==> src/rtl/seven_seg_scan_display_if.sv <==
// Display-word handshake: a producer offers a word and mode, the scanner accepts
// it into its shadow register when in_rdy is high.
interface seven_seg_scan_display_if #(
   parameter int NUM_DIGITS = 4
);
   logic                    in_val;
   logic                    in_rdy;
   logic [4*NUM_DIGITS-1:0] in_data;
   logic                    in_mode;

   modport master (output in_val, in_data, in_mode, input in_rdy);
   modport slave  (input in_val, in_data, in_mode, output in_rdy);
endinterface

==> src/rtl/seven_seg_scan_display.sv <==
// Multiplexed seven-segment scanner with double-buffered display word; new words
// land in a shadow register and become visible only at a frame boundary.
module seven_seg_scan_display #(
   parameter int NUM_DIGITS  = 4,
   parameter int REFRESH_DIV = 1000
) (
   input  logic                  clk,
   input  logic                  rst,
   seven_seg_scan_display_if.slave in_bus,
   output logic [6:0]            seg,
   output logic [NUM_DIGITS-1:0] digit_en,
   output logic                  frame_done
);
   localparam int CW = (REFRESH_DIV > 1) ? $clog2(REFRESH_DIV) : 1;
   localparam int IW = (NUM_DIGITS > 1) ? $clog2(NUM_DIGITS) : 1;

   logic [CW-1:0]                r_div;
   logic [IW-1:0]                r_idx;
   logic [NUM_DIGITS-1:0][3:0]   r_act_word;
   logic                         r_act_mode;
   logic [NUM_DIGITS-1:0][3:0]   r_sh_word;
   logic                         r_sh_mode;
   logic                         r_pend;
   logic [6:0]                   r_seg;
   logic [NUM_DIGITS-1:0]        r_den;

   logic                         w_div_wrap;
   logic                         w_frame;
   logic                         w_accept;
   logic [3:0]                   w_nib;
   logic [IW-1:0]                w_msnz;
   logic                         w_blank;
   logic [6:0]                   w_seg_nxt;
   logic [NUM_DIGITS-1:0]        w_den_nxt;

   function automatic logic [6:0] hex_seg(input logic [3:0] n);
      case (n)
         4'h0: hex_seg = 7'h40;  4'h1: hex_seg = 7'h79;
         4'h2: hex_seg = 7'h24;  4'h3: hex_seg = 7'h30;
         4'h4: hex_seg = 7'h19;  4'h5: hex_seg = 7'h12;
         4'h6: hex_seg = 7'h02;  4'h7: hex_seg = 7'h78;
         4'h8: hex_seg = 7'h00;  4'h9: hex_seg = 7'h18;
         4'hA: hex_seg = 7'h08;  4'hB: hex_seg = 7'h03;
         4'hC: hex_seg = 7'h46;  4'hD: hex_seg = 7'h21;
         4'hE: hex_seg = 7'h06;  default: hex_seg = 7'h0E;
      endcase
   endfunction

   assign w_div_wrap = (r_div == CW'(REFRESH_DIV - 1));
   assign w_frame    = w_div_wrap && (r_idx == IW'(NUM_DIGITS - 1));
   assign w_accept   = in_bus.in_val && in_bus.in_rdy;

   // Reset gates the combinational outputs so they are quiet from the first reset cycle.
   assign in_bus.in_rdy = !r_pend && !rst;
   assign frame_done    = w_frame && !rst;
   assign seg           = r_seg;
   assign digit_en      = r_den;

   always_comb begin
      w_msnz = '0;
      for (int k = 0; k < NUM_DIGITS; k++)
         if (r_act_word[k] != 4'h0) w_msnz = IW'(k);
   end

   assign w_nib     = r_act_word[r_idx];
   assign w_blank   = r_act_mode && (r_idx > w_msnz);
   assign w_seg_nxt = w_blank                        ? 7'h7F :
                      (r_act_mode && (w_nib > 4'd9)) ? 7'h3F : hex_seg(w_nib);
   assign w_den_nxt = ~(NUM_DIGITS'(1) << r_idx);

   always_ff @(posedge clk) begin
      if (rst) begin
         r_div      <= '0;
         r_idx      <= '0;
         r_act_word <= '0;
         r_act_mode <= 1'b0;
         r_sh_word  <= '0;
         r_sh_mode  <= 1'b0;
         r_pend     <= 1'b0;
         r_seg      <= 7'h7F;
         r_den      <= '1;
      end else begin
         r_div <= w_div_wrap ? '0 : r_div + CW'(1);
         if (w_div_wrap)
            r_idx <= w_frame ? '0 : r_idx + IW'(1);
         // Copy and accept are exclusive: accept needs pending clear, copy needs it set.
         if (w_frame && r_pend) begin
            r_act_word <= r_sh_word;
            r_act_mode <= r_sh_mode;
            r_pend     <= 1'b0;
         end
         if (w_accept) begin
            r_sh_word <= in_bus.in_data;
            r_sh_mode <= in_bus.in_mode;
            r_pend    <= 1'b1;
         end
         r_seg <= w_seg_nxt;
         r_den <= w_den_nxt;
      end
   end
endmodule

==> src/flat_wrapper.sv <==
// flat-port wrapper written by rule: the top's interface ports become plain ports
module seven_seg_scan_display_flat 
#(
   parameter int NUM_DIGITS  = 4,
   parameter int REFRESH_DIV = 1000
)
  (clk, rst, seg, digit_en, frame_done, in_bus_in_val, in_bus_in_data, in_bus_in_mode, in_bus_in_rdy);
  seven_seg_scan_display_if #(.NUM_DIGITS(NUM_DIGITS)) in_bus_i ();
  input  logic clk;
  input  logic rst;
  output logic [6:0] seg;
  output logic [NUM_DIGITS-1:0] digit_en;
  output logic frame_done;
  input wire logic [$bits(in_bus_i.in_val)-1:0] in_bus_in_val;
  input wire logic [$bits(in_bus_i.in_data)-1:0] in_bus_in_data;
  input wire logic [$bits(in_bus_i.in_mode)-1:0] in_bus_in_mode;
  output wire logic [$bits(in_bus_i.in_rdy)-1:0] in_bus_in_rdy;
  assign in_bus_i.in_val = in_bus_in_val;
  assign in_bus_i.in_data = in_bus_in_data;
  assign in_bus_i.in_mode = in_bus_in_mode;
  assign in_bus_in_rdy = in_bus_i.in_rdy;
  seven_seg_scan_display #(.NUM_DIGITS(NUM_DIGITS), .REFRESH_DIV(REFRESH_DIV)) u_core (.clk(clk), .rst(rst), .in_bus(in_bus_i), .seg(seg), .digit_en(digit_en), .frame_done(frame_done));
endmodule
==> config.mk <==
export PLATFORM = ihp-sg13g2
export DESIGN_NAME = seven_seg_scan_display_flat
export DESIGN_NICKNAME = d
export VERILOG_FILES = /design/src/rtl/seven_seg_scan_display_if.sv /design/src/rtl/seven_seg_scan_display.sv /design/src/flat_wrapper.sv
export SDC_FILE = /design/constraint.sdc
export NUM_CORES = 1
export LEC_CHECK = 0
export ABC_AREA = 1
export BUFFER_PORTS_ARGS = -buffer_cell sg13g2_buf_1
export CAP_MARGIN = 15
export CELL_PAD_IN_SITES_DETAIL_PLACEMENT = 0
export CELL_PAD_IN_SITES_GLOBAL_PLACEMENT = 2
export CORE_ASPECT_RATIO = 0.75
export CORE_MARGIN = 20
export CORE_UTILIZATION = 35
export CTS_CLUSTER_SIZE = 7
export DETAILED_ROUTE_END_ITERATION = 6
export PLACE_DENSITY = 0.82
export SLEW_MARGIN = 20
export SYNTH_ARGS = -nofsm -noshare
export SYNTH_HDL_FRONTEND = slang
export SYNTH_SLANG_ARGS = --single-unit
==> constraint.sdc <==
create_clock -name clk -period 0.95 [get_ports clk]
set_input_delay 0.1425 -clock clk [delete_from_list [all_inputs] [get_ports clk]]
set_output_delay 0.1425 -clock clk [all_outputs]
set_load 0.02 [all_outputs]
==> results of run 1 <==
## routing by layer
metal	wire [µm]	track usage, %	up-vias
Metal3	4590	9.16	20
Metal4	110	0	0
Metal2	5180	12.6	1078
Metal5	0	0	-
Metal1	-	-	1484
## cells by family after synthesis
family                 Yosys count  synth area share (%)
AND/OR/NAND/NOR                200                  33.2
flip-flops                      58                  53.6
buffers and inverters           48                  7.22
AO/OA/AOI/OAI                   30                  5.24
XOR/XNOR                         2                 0.548
other                            1                 0.137
## state kept, by name, indices dropped and copies added (netlist names)
signal	count
u_core.r_pend	1
u_core.seg	7
u_core.r_sh_word	16
u_core.r_act_mode	1
u_core.digit_en	4
u_core.r_idx	2
u_core.r_act_word	16
u_core.r_div	10
u_core.r_sh_mode	1
## synth_stat cells (all sizes together)
cell type   n
inv        36
nand4       2
tiehi       1
o21ai      21
a21oi       9
dfrbpq     58
nor2b       7
buf        12
nor3       27
xor2        1
nand2      55
nand3b      1
nor2       68
nand2b      1
xnor2       1
nand3      39
## per-stage QoR
| stage | utilization, % | power [mW] | hold slack [ns] |
|---|---|---|---|
| after floorplan | - | 3.50 | 0.253 |
| after global placement | 45.0 | 3.59 | 0.292 |
| after detailed placement | 45.0 | 3.59 | 0.289 |
| after CTS | 53.6 | 7.24 | 0.00755 |
| after global routing | 54.2 | 7.39 | 0.0142 |
| final | 54.2 | 7.18 | 0.0201 |
## power by group through the flow
stage                     Combinational, mW  Sequential (mW)  Clock [mW]
after CTS                             0.189             3.39        3.67
after detailed placement              0.181             3.41           0
after floorplan                      0.0918             3.41           0
after global routing                  0.222             3.39        3.78
final                                 0.193             3.39        3.60
after global placement                0.178             3.41           0
## cell type report
class / count / area share, %
multi-input combinational: 232 / 28.7
timing repair buffer: 131 / 16.0
clock buffer: 25 / 10.3
inverter: 36 / 2.80
clock inverter: 6 / 0.417
tie: 58 / 5.38
sequential: 58 / 36.4
## worst min-delay path by stage
stage,from,end,slack (ns)
after floorplan,in_bus_in_data[10],u_core.r_sh_word[10],0.25
after global placement,u_core.r_sh_word[12],u_core.r_sh_word[12],0.29
after detailed placement,u_core.r_sh_word[6],u_core.r_sh_word[6],0.29
after CTS,in_bus_in_mode,u_core.r_sh_mode,0.008
after global routing,in_bus_in_data[2],u_core.r_sh_word[2],0.01
final,in_bus_in_data[6],u_core.r_sh_word[6],0.02
## tightest hold or removal path: cells and delay by family
| family | cells | cell delay (ns) |
|---|---|---|
| compound gates | 1 | 0.05 |
| buf+inv | 2 | 0.08 |
## timing repair
action                     CTS  global route
pin swaps                   19            22
setup buffers               24             6
gates cloned                 0             0
setup endpoints to repair   35            38
resized for setup           45            17
hold buffers                 0             0
==> out/qor.tcl, run 1 <==
set qor(core_region_area_um2) 14500
set qor(hold_violations) 0
set qor(post_layout_instance_area_um2) 7830
set qor(finish.cell_count_without_fillers) 546
set qor(post_synth_instance_area_um2) 5300
set qor(critical_path_class) {reg2reg}
set qor(layout_setup_ws_ns) -0.246
set qor(layout.cells.most_common) {sg13g2_buf_1}
set qor(place_congestion) 0.496
set qor(route.detailed.vias_per_inst) 4.73
set qor(multiInputGateArea_um2) 2250
set qor(final_critical_period_ns) 1.20
set qor(fanout_violations) 1
set qor(layout_common_cells) {sg13g2_buf_1, sg13g2_tiehi, sg13g2_dfrbpq_1}
set qor(drt_pre_antenna_iters) 4
set qor(dpl.hpwl_mm) 7.29
set qor(hold_depth) 3
set qor(clock_tree.htree_level_count) 4
set qor(post-route-drc-count) 0
set qor(r2r_setup_slack_ns) -0.25
set qor(path_delay_family) {simple AND/OR/NAND/NOR gates}
set qor(ir_worst_vdd_mv) 11.7
set qor(setup_total_negative_slack_ns) -5.50
set qor(grt_pass1_wl_mm) 16.3
set qor(wl_per_cell_um) 18.1
set qor(crit_chain) {nand2_2 -> nor2b_2 -> buf_2 -> nand2_2 -> nor2_2 -> nand3_1 -> buf_8 -> inv_8 -> buf_1 -> nor2_1 -> nor3_1}
set qor(post_synth_num_cell_types) 26
set qor(setup.worst_path.start) {u_core.r_div[0]}
set qor(violations) {fanout limit, setup timing}
set qor(power.switching_mw) 1.12
set qor(internal_power_mw) 6.06
set qor(timing.max_slew.rel_slack_pct) 93.4
set qor(critPathMaxFanout) 8
set qor(post-place-cells) 493
set qor(portBuffers) 32
set qor(drv.max_cap_violation_count) 0
set qor(die_width_um) 182
set qor(detail_route.iter0.violations) 115
set qor(clock_latency_at_the_later_pin_of_the_worst_skew_pair_ns) 0.29
set qor(cp.required_ns) 1.10
set qor(worstHoldPathType) {in2reg}
set qor(pwr_density_cell_nw_per_um2) 917
set qor(postPlaceCellArea_um2) 6500
set qor(critical_path_arrival_ns) 1.35
set qor(path_depth) 11
set qor(via_count_of_the_first_global_routing_pass) 2785
set qor(endpoint_kind) {flop}
set qor(fillers) 837
set qor(floorplan.die.height_um) 147
set qor(postRouteWirelength_mm) 9.88
set qor(floorplan.die_area_um2) 26700
set qor(critical_path_buf_inv_count) 4
set qor(initial_utilization_pct) 36.7
set qor(slowest_delay_ns) 0.19
set qor(worst_setup_hold_path_clk_slew_ns) 0.03
set qor(postRouteAntennaNets) 0
set qor(worstMarginPinSlew_ns) 0.167
set qor(synth.largest_area_cell) {sg13g2_dfrbpq_1}
set qor(n_antenna_cell) 0
set qor(fin_crit_sh_pct) 126
set qor(place_ws_ns) -0.175
set qor(power.clock.fraction_pct) 50.1
set qor(maximum_number_of_pins_on_one_net_before_global_route_repair) 17
set qor(yosysWarnings) 1
set qor(num-nets-final) 554
set qor(tritoncts.num_buffers) 17
set qor(library_cell_used_as_clock_root_buffer) {sg13g2_buf_8}
set qor(clkSinkCount) 58
set qor(tritoncts_clock_tree) {built}
set qor(critical_path.reg2reg.endpoint) {u_core.r_act_word[12]}
set qor(rsz0062_at_grt) {true}
set qor(worst_path_most_repeated_cell) {sg13g2_nand2_2}
set qor(worstSetupStartpointType) {flop}
set qor(yosys_register_bits) 58
set qor(synth_area_per_cell_um2) 15.6
set qor(static-leakage-power_nw) 462
set qor(sequential_power_share_pct) 47.2
set qor(register_area_um2) 2850
set qor(power.switching_fraction_pct) 15.5
set qor(timing.final.setup_violations) 34
set qor(area_growth_syn_to_layout_pct) 47.7
set qor(achievable-frequency_ghz) 0.836
set qor(synth_area_leaders) {sg13g2_dfrbpq_1, sg13g2_nor2_1, sg13g2_nand2_1}
set qor(final.setup_skew_ns) 0.00343
set qor(postSynthCellCount) 339
set qor(synth_top_area_share_pct) 53.6
set qor(top_level_port_count) 33
set qor(fp-row-count) 27
set qor(crit_end) {u_core.r_act_word[12]}
set qor(gr-usage-all-layers_pct) 5.34
set qor(ys_seq_area_share_pct) 53.6
set qor(antenna_found_initial) 0
set qor(clock_tree.buffer_depth) 2
set qor(via_count) 2582
set qor(rr_startpoint) {u_core.r_div[0]}
set qor(grt_remaining_overflow) 0
set qor(run_status) {finished with violations}
set qor(reg2regPathDepth) 11
set qor(max_slew_violation_total_from_the_final_report) 0
set qor(layout-drive-gt1-share_pct) 24.5
set qor(tap_cells) 0
set qor(combinational_share_of_power_pct) 2.7
set qor(critPathSlowestCell) {sg13g2_dfrbpq_2}
(Power assumes the default switching activity.)
==> inputs of run 2 (changes only) <==
--- a/config.mk
+++ b/config.mk
@@ -5,14 +5,13 @@
 export SDC_FILE = /design/constraint.sdc
 export NUM_CORES = 1
 export LEC_CHECK = 0
-export ABC_AREA = 1
 export BUFFER_PORTS_ARGS = -buffer_cell sg13g2_buf_1
 export CAP_MARGIN = 15
 export CELL_PAD_IN_SITES_DETAIL_PLACEMENT = 0
 export CELL_PAD_IN_SITES_GLOBAL_PLACEMENT = 2
 export CORE_ASPECT_RATIO = 0.75
 export CORE_MARGIN = 20
-export CORE_UTILIZATION = 35
+export CORE_UTILIZATION = 37
 export CTS_CLUSTER_SIZE = 7
 export DETAILED_ROUTE_END_ITERATION = 6
 export PLACE_DENSITY = 0.82
==> out/qor.tcl, run 2 <==
set qor(run_status) {finished with violations} ;# unchanged
set qor(violations) {fanout limit, setup timing} ;# unchanged
set qor(portBuffers) 32 ;# unchanged
set qor(critical_path_arrival_ns) 1.10 ;# was 1.35 ns
set qor(die_width_um) 177 ;# was 182 µm
set qor(via_count_of_the_first_global_routing_pass) 2530 ;# was 2785
set qor(post-place-cells) 421 ;# was 493
set qor(achievable-frequency_ghz) 0.805 ;# was 0.836 GHz
set qor(postRouteAntennaNets) 0 ;# unchanged
set qor(synth_ff_type) {sg13g2_dfrbpq_1} ;# unchanged
set qor(timing.max_slew.rel_slack_pct) 92.5 ;# was 93.4%
set qor(grt_pass1_wl_mm) 14.8 ;# was 16.3 mm
set qor(drt_pre_antenna_iters) 4 ;# unchanged
set qor(yosys_register_bits) 58 ;# unchanged
set qor(maximum_number_of_pins_on_one_net_before_global_route_repair) 17 ;# unchanged
set qor(layout.cells.most_common) {sg13g2_buf_1} ;# unchanged
set qor(rsz0062_at_grt) {true} ;# unchanged
set qor(n_antenna_cell) 0 ;# unchanged
set qor(synth_mux_area_share_pct) 8.88 ;# was 0%
set qor(synth.largest_area_cell) {sg13g2_dfrbpq_1} ;# unchanged
set qor(area_growth_syn_to_layout_pct) 50.1 ;# was 47.7%
set qor(layout-drive-gt1-share_pct) 27.9 ;# was 24.5%
set qor(gr-usage-all-layers_pct) 5.16 ;# was 5.34%
set qor(postSynthCellCount) 273 ;# was 339
set qor(drv.max_cap_violation_count) 0 ;# unchanged
set qor(largestRegisters) {u_core.r_act_word: 16 flops, u_core.r_sh_word: 16 flops, u_core.r_div: 10 flops} ;# unchanged
set qor(slowest_delay_ns) 0.19 ;# about the same
set qor(tritoncts.num_buffers) 17 ;# unchanged
set qor(worstMarginPinSlew_ns) 0.189 ;# was 0.167 ns
set qor(finish.cell_count_without_fillers) 487 ;# was 546
set qor(detail_route.iter0.violations) 113 ;# was 115
set qor(place_congestion) 0.484 ;# was 0.496
set qor(cp.required_ns) 0.81 ;# was 1.10 ns
set qor(synth_simple_gate_area_share_pct) 21.6 ;# was 33.2%
set qor(setup_total_negative_slack_ns) -6.38 ;# was -5.50 ns
set qor(fp-row-count) 26 ;# was 27
set qor(worst_setup_hold_path_clk_slew_ns) 0.03 ;# about the same
set qor(critPathSlowestCell) {sg13g2_dfrbpq_2} ;# unchanged
set qor(pwr_density_cell_nw_per_um2) 741 ;# was 917 nW/µm²
set qor(synth_top_cells_by_count) {sg13g2_dfrbpq_1, sg13g2_nand2_1, sg13g2_nor2b_1} ;# was sg13g2_dfrbpq_1, sg13g2_nor2_1, sg13g2_nand2_1
set qor(layout_common_cells) {sg13g2_buf_1, sg13g2_tiehi, sg13g2_dfrbpq_1} ;# unchanged
set qor(floorplan.die_area_um2) 25200 ;# was 26700 µm²
set qor(place_ws_ns) -0.234 ;# was -0.175 ns
set qor(tritoncts_clock_tree) {built} ;# unchanged
set qor(hold_violations) 0 ;# unchanged
set qor(fillers) 724 ;# was 837
set qor(fin_crit_sh_pct) 131 ;# was 126%
set qor(clock_latency_at_the_later_pin_of_the_worst_skew_pair_ns) 0.33 ;# was 0.29 ns
set qor(post-synth-top-count-cell) {sg13g2_dfrbpq_1} ;# unchanged
set qor(fanout_violations) 1 ;# unchanged
set qor(layout_setup_ws_ns) -0.292 ;# was -0.246 ns
set qor(final.setup_skew_ns) 0.00433 ;# was 0.00343 ns
set qor(hold_slack_ns) 0.0328 ;# was 0.0201 ns
set qor(num-nets-final) 495 ;# was 554
set qor(synth_area_per_cell_um2) 19.0 ;# was 15.6 µm²
set qor(synth_area_leaders) {sg13g2_dfrbpq_1, sg13g2_mux2_1, sg13g2_nand2_1} ;# was sg13g2_dfrbpq_1, sg13g2_nor2_1, sg13g2_nand2_1
set qor(yosysWarnings) 1 ;# unchanged
set qor(route.detailed.vias_per_inst) 4.74 ;# was 4.73
set qor(initial_utilization_pct) 38.7 ;# was 36.7%
set qor(post_route_core_utilization_pct) 58.1 ;# was 54.2%
set qor(clock_tree.buffer_depth) 2 ;# unchanged
set qor(library_cell_used_as_clock_root_buffer) {sg13g2_buf_4} ;# was sg13g2_buf_8
set qor(crit_chain) {nand3_1 -> buf_2 -> nor4_2 -> and3_1 -> buf_8} ;# was nand2_2 -> nor2b_2 -> buf_2 -> nand2_2 -> nor2_2 -> nand3_1 -> buf_8 -> inv_8 -> buf_1 -> nor2_1 -> nor3_1
set qor(dpl.hpwl_mm) 6.36 ;# was 7.29 mm
set qor(final_critical_period_ns) 1.24 ;# was 1.20 ns
set qor(post_synth_num_cell_types) 33 ;# was 26
set qor(core_region_area_um2) 13400 ;# was 14500 µm²
set qor(max_slew_violation_total_from_the_final_report) 0 ;# unchanged
set qor(ys_seq_area_share_pct) 54.8 ;# was 53.6%
set qor(via_count) 2309 ;# was 2582
set qor(wl_per_cell_um) 18.8 ;# was 18.1 µm
set qor(postRouteWirelength_mm) 9.16 ;# was 9.88 mm
set qor(post_synth_instance_area_um2) 5190 ;# was 5300 µm²
set qor(synth-compound-area-share_pct) 7.20 ;# was 5.24%
set qor(synth_comb_area_leader) {simple AND/OR/NAND/NOR gates} ;# unchanged
set qor(report.power.total_mw) 5.77 ;# was 7.18 mW
set qor(post-route-drc-count) 0 ;# unchanged
set qor(grt_remaining_overflow) 0 ;# unchanged
set qor(worstSetupStartpointType) {flop} ;# unchanged
set qor(endpoint_kind) {output port} ;# was flop
set qor(timing.final.setup_violations) 34 ;# unchanged
set qor(ir_worst_vdd_mv) 8.79 ;# was 11.7 mV
set qor(post_layout_instance_area_um2) 7790 ;# was 7830 µm²
set qor(static-leakage-power_nw) 406 ;# was 462 nW
set qor(critical_path_class) {reg2out} ;# was reg2reg
set qor(clkSinkCount) 58 ;# unchanged
set qor(synth_top_area_share_pct) 54.8 ;# was 53.6%
set qor(worstHoldPathType) {in2reg} ;# unchanged
set qor(postPlaceCellArea_um2) 6380 ;# was 6500 µm²
set qor(synth-xor-area-share_pct) 3.08 ;# was 0.548%
set qor(critPathMaxFanout) 2 ;# was 8
set qor(antenna_found_initial) 0 ;# unchanged
set qor(floorplan.die.height_um) 143 ;# was 147 µm
set qor(tap_cells) 0 ;# unchanged
set qor(clock_tree.htree_level_count) 4 ;# unchanged
set qor(top_level_port_count) 33 ;# unchanged
[run 2: cell count changes after synthesis, sizes merged, moves of 14 or more]
cell / before / now
a21oi: 9 / 25
nor3: 27 / 3
o21ai: 21 / 7
mux2: 0 / 17
nor2: 68 / 18
inv: 36 / 1
nand3: 39 / 8
[run 2: what timing repair did]
action                                  4_1_cts  5_1_grt
pin swaps                                    31       33
hold buffers                                 17        0
endpoints found under the setup margin       31       35
setup buffers                                15        8
resized for setup                            57       34
hold endpoints to repair                     17        0
[run 2: final timing paths]
| path | from | end | slack [ns] | cells past startpoint |
|---|---|---|---|---|
| worst max-delay path | u_core.r_div[2] | frame_done | -0.29 | 5 |
| worst min-delay path | in_bus_in_val | u_core.r_pend | 0.03 | 3 |
| worst max register to register | u_core.r_div[2] | u_core.r_act_word[5] | -0.25 | 8 |
| worst min register to register | u_core.r_sh_word[4] | u_core.r_act_word[4] | 0.29 | 2 |
[run 2: kinds of logic after synthesis]
group / after synthesis
AO/OA/AOI/OAI: 35
XOR/XNOR: 11
buffers and inverters: 21
flip-flops: 58
multiplexers: 21
other: 1
AND/OR/NAND/NOR: 126
[run 2: worst max-delay path, delay by kind of cell (launching register included)]
family                 cells  cell delay [ns]
buffers and inverters      2             0.19
DFF                        1             0.19
and+or+nand+nor            3             0.40
[run 2: area by class of cell]
type                    count  area, µm²  area share [%]
inverters                   1       5.44          0.0699
clock buffers              25        450            5.78
multi-input cells         193       2330            30.0
tie cells                  58        421            5.40
flip-flops and latches     58       2850            36.6
repair buffers            146       1700            21.8
clock inverters             6       32.7           0.419
[run 2: where the power goes]
part | internal, mW | switching, mW
Sequential | 3.36 | 0.0265
Clock | 1.38 | 0.757
Combinational | 0.138 | 0.113
[run 2: metal layers]
metal / track usage, % / wire length [µm] / up-vias
Metal2: 13.0 / 5140 / 979
Metal4: 0 / 25 / 0
Metal5: 0 / 0 / -
Metal3: 8.26 / 3990 / 4
Metal1: - / - / 1326
==> inputs of run 3 (changes only) <==
--- a/config.mk
+++ b/config.mk
@@ -5,16 +5,19 @@
 export SDC_FILE = /design/constraint.sdc
 export NUM_CORES = 1
 export LEC_CHECK = 0
+export ABC_AREA = 1
 export BUFFER_PORTS_ARGS = -buffer_cell sg13g2_buf_1
 export CAP_MARGIN = 15
 export CELL_PAD_IN_SITES_DETAIL_PLACEMENT = 0
 export CELL_PAD_IN_SITES_GLOBAL_PLACEMENT = 2
 export CORE_ASPECT_RATIO = 0.75
 export CORE_MARGIN = 20
-export CORE_UTILIZATION = 37
+export CORE_UTILIZATION = 35
 export CTS_CLUSTER_SIZE = 7
 export DETAILED_ROUTE_END_ITERATION = 6
 export PLACE_DENSITY = 0.82
+export SKIP_CTS_REPAIR_TIMING = 1
+export SKIP_LAST_GASP = 1
 export SLEW_MARGIN = 20
 export SYNTH_ARGS = -nofsm -noshare
 export SYNTH_HDL_FRONTEND = slang
==> out/qor.tcl, run 3 (synthesized netlist as in run 1, its figures left out) <==
set qor(run_status) {finished with violations} ;# unchanged
set qor(violations) {fanout limit, setup timing} ;# unchanged
set qor(report.power.total_mw) 7.18 ;# was 5.77 mW
set qor(largestRegisters) {u_core.r_act_word: 16 flops, u_core.r_sh_word: 16 flops, u_core.r_div: 10 flops} ;# unchanged
set qor(dpl.hpwl_mm) 7.29 ;# was 6.36 mm
set qor(static-leakage-power_nw) 470 ;# was 406 nW
set qor(hold_violations) 0 ;# unchanged
set qor(power.switching_fraction_pct) 15.6 ;# was 15.5%
set qor(combinational_share_of_power_pct) 2.7 ;# was 4.3%
set qor(max_slew_violation_total_from_the_final_report) 0 ;# unchanged
set qor(tritoncts_clock_tree) {built} ;# unchanged
set qor(die_width_um) 182 ;# was 177 µm
set qor(wl_per_cell_um) 18.4 ;# was 18.8 µm
set qor(metal3_length_mm) 4.57 ;# was 3.99 mm
set qor(timing.final.setup_violations) 33 ;# was 34
set qor(clock_latency_at_the_later_pin_of_the_worst_skew_pair_ns) 0.29 ;# was 0.33 ns
set qor(library_cell_used_as_clock_root_buffer) {sg13g2_buf_8} ;# was sg13g2_buf_4
set qor(drt_pre_antenna_iters) 4 ;# unchanged
set qor(final.setup_skew_ns) 0.00330 ;# was 0.00433 ns
set qor(antenna_found_initial) 0 ;# unchanged
set qor(via_count_of_the_first_global_routing_pass) 2663 ;# was 2530
set qor(postRouteAntennaNets) 0 ;# unchanged
set qor(tap_cells) 0 ;# unchanged
set qor(portBuffers) 32 ;# unchanged
set qor(via_count) 2575 ;# was 2309
set qor(sequential_power_share_pct) 47.2 ;# was 58.6%
set qor(n_antenna_cell) 0 ;# unchanged
set qor(layout_setup_ws_ns) -0.239 ;# was -0.292 ns
set qor(power.switching_mw) 1.12 ;# was 897 µW
set qor(setup.worst_path.start) {u_core.r_div[6]} ;# was u_core.r_div[2]
set qor(r2r_setup_slack_ns) -0.22 ;# was -0.25 ns
set qor(postRouteWirelength_mm) 9.75 ;# was 9.16 mm
set qor(fp-row-count) 27 ;# was 26
set qor(crit_end) {frame_done} ;# unchanged
set qor(endpoint_kind) {output port} ;# unchanged
set qor(rsz0062_at_grt) {true} ;# unchanged
set qor(num-nets-final) 537 ;# was 495
set qor(tritoncts.num_buffers) 17 ;# unchanged
set qor(top_level_port_count) 33 ;# unchanged
set qor(reg2regPathDepth) 11 ;# was 8
set qor(achievable-frequency_ghz) 0.841 ;# was 0.805 GHz
set qor(worstHoldPathType) {in2reg} ;# unchanged
set qor(rr_startpoint) {u_core.r_div[1]} ;# was u_core.r_div[2]
set qor(core_region_area_um2) 14500 ;# was 13400 µm²
set qor(worst_setup_hold_path_clk_slew_ns) 0.03 ;# about the same
set qor(layout-drive-gt1-share_pct) 26.1 ;# was 27.9%
set qor(post-route-drc-count) 0 ;# unchanged
set qor(clock_tree.buffer_depth) 2 ;# unchanged
set qor(wirelength_metal2_mm) 5.05 ;# was 5.14 mm
set qor(critical_path.reg2reg.endpoint) {u_core.r_act_word[9]} ;# was u_core.r_act_word[5]
set qor(maximum_number_of_pins_on_one_net_before_global_route_repair) 17 ;# unchanged
set qor(critPathMaxFanout) 2 ;# unchanged
set qor(layout_common_cells) {sg13g2_buf_1, sg13g2_tiehi, sg13g2_dfrbpq_1} ;# unchanged
set qor(routed-wl-metal4_um) 119 ;# was 25 µm
set qor(hold_slack_ns) 0.0193 ;# was 0.0328 ns
set qor(power.clock.fraction_pct) 50.1 ;# was 37.0%
set qor(initial_utilization_pct) 36.7 ;# was 38.7%
set qor(worstSetupStartpointType) {flop} ;# unchanged
set qor(fillers) 836 ;# was 724
set qor(detail_route.iter0.violations) 75 ;# was 113
set qor(fanout_violations) 1 ;# unchanged
set qor(floorplan.die_area_um2) 26700 ;# was 25200 µm²
set qor(place_ws_ns) -0.175 ;# was -0.234 ns
set qor(critical_path_arrival_ns) 1.05 ;# was 1.10 ns
set qor(final_critical_period_ns) 1.19 ;# was 1.24 ns
set qor(critical_path_class) {reg2out} ;# unchanged
set qor(fin_crit_sh_pct) 125 ;# was 131%
set qor(clock_tree.htree_level_count) 4 ;# unchanged
set qor(grt_remaining_overflow) 0 ;# unchanged
set qor(ir_worst_vdd_mv) 7.25 ;# was 8.79 mV
set qor(timing.max_slew.rel_slack_pct) 93.3 ;# was 92.5%
set qor(gr-usage-all-layers_pct) 5.05 ;# was 5.16%
set qor(route.detailed.vias_per_inst) 4.87 ;# was 4.74
set qor(floorplan.die.height_um) 147 ;# was 143 µm
set qor(area_growth_syn_to_layout_pct) 45.2 ;# was 50.1%
set qor(grt_pass1_wl_mm) 15.3 ;# was 14.8 mm
set qor(pwr_density_cell_nw_per_um2) 933 ;# was 741 nW/µm²
set qor(worstMarginPinSlew_ns) 0.168 ;# was 0.189 ns
set qor(drv.max_cap_violation_count) 0 ;# unchanged
set qor(cp.required_ns) 0.81 ;# about the same
set qor(layout.cells.most_common) {sg13g2_buf_1} ;# unchanged
set qor(place_congestion) 0.496 ;# was 0.484
set qor(clkSinkCount) 58 ;# unchanged
set qor(internal_power_mw) 6.06 ;# was 4.88 mW
-- run 3: final cells by class --
class                           count  area, µm²  area share, %
Timing Repair Buffer              114       1080           14.1
Clock buffer                       25        807           10.5
Multi-Input combinational cell    232       2280           29.7
Inverter                           36        218           2.83
Tie cell                           58        421           5.47
Sequential cell                    58       2850           37.1
Clock inverter                      6       32.7          0.424
-- run 3: power by group through the flow --
stage          clock, mW  sequential, mW  combinational (mW)
2_1_floorplan          0            3.41              0.0918
3_3_place_gp           0            3.41               0.178
3_5_place_dp           0            3.41               0.181
4_1_cts             3.67            3.38               0.182
5_1_grt             3.78            3.39               0.223
6_report            3.60            3.39               0.194
-- run 3: how the worst min path moves through the flow --
stage                                    start                    to  slack (ns)  cells after the start
after CTS                       in_bus_in_mode      u_core.r_sh_mode       0.008                      3
final                        in_bus_in_data[6]   u_core.r_sh_word[6]        0.02                      3
after global routing         in_bus_in_data[2]   u_core.r_sh_word[2]        0.01                      3
after floorplan             in_bus_in_data[10]  u_core.r_sh_word[10]        0.25                      2
after detailed placement   u_core.r_sh_word[6]   u_core.r_sh_word[6]        0.29                      2
after global placement    u_core.r_sh_word[12]  u_core.r_sh_word[12]        0.29                      2
-- run 3: metrics by stage --
stage / cells / instance area, µm² / TNS (ns) / util, %
finish: 529 / 7690 / -4.80 / 53.2
detailed placement: 493 / 6500 / -2.55 / 45.0
global route: 529 / 7690 / -7.96 / 53.2
global placement: 493 / 6500 / -2.36 / 45.0
floorplan: 396 / 5750 / -0.190 / -
CTS: 524 / 7340 / -3.73 / 50.8
-- run 3: critical path, stage by stage, from the launching register on --
cell             delay [ns]
sg13g2_dfrbpq_2        0.18
sg13g2_nand2_2         0.07
sg13g2_nor3_2          0.11
sg13g2_buf_1           0.09
sg13g2_nand3b_1        0.10
sg13g2_nor2_1          0.09
sg13g2_buf_2           0.11
-- run 3: metal layers --
metal   track usage [%]  share of wire (%)  vias up
Metal3             8.93                 47       27
Metal1                -                  -     1448
Metal5                0              0.031        -
Metal2             11.6                 52     1098
Metal4                0                1.2        2
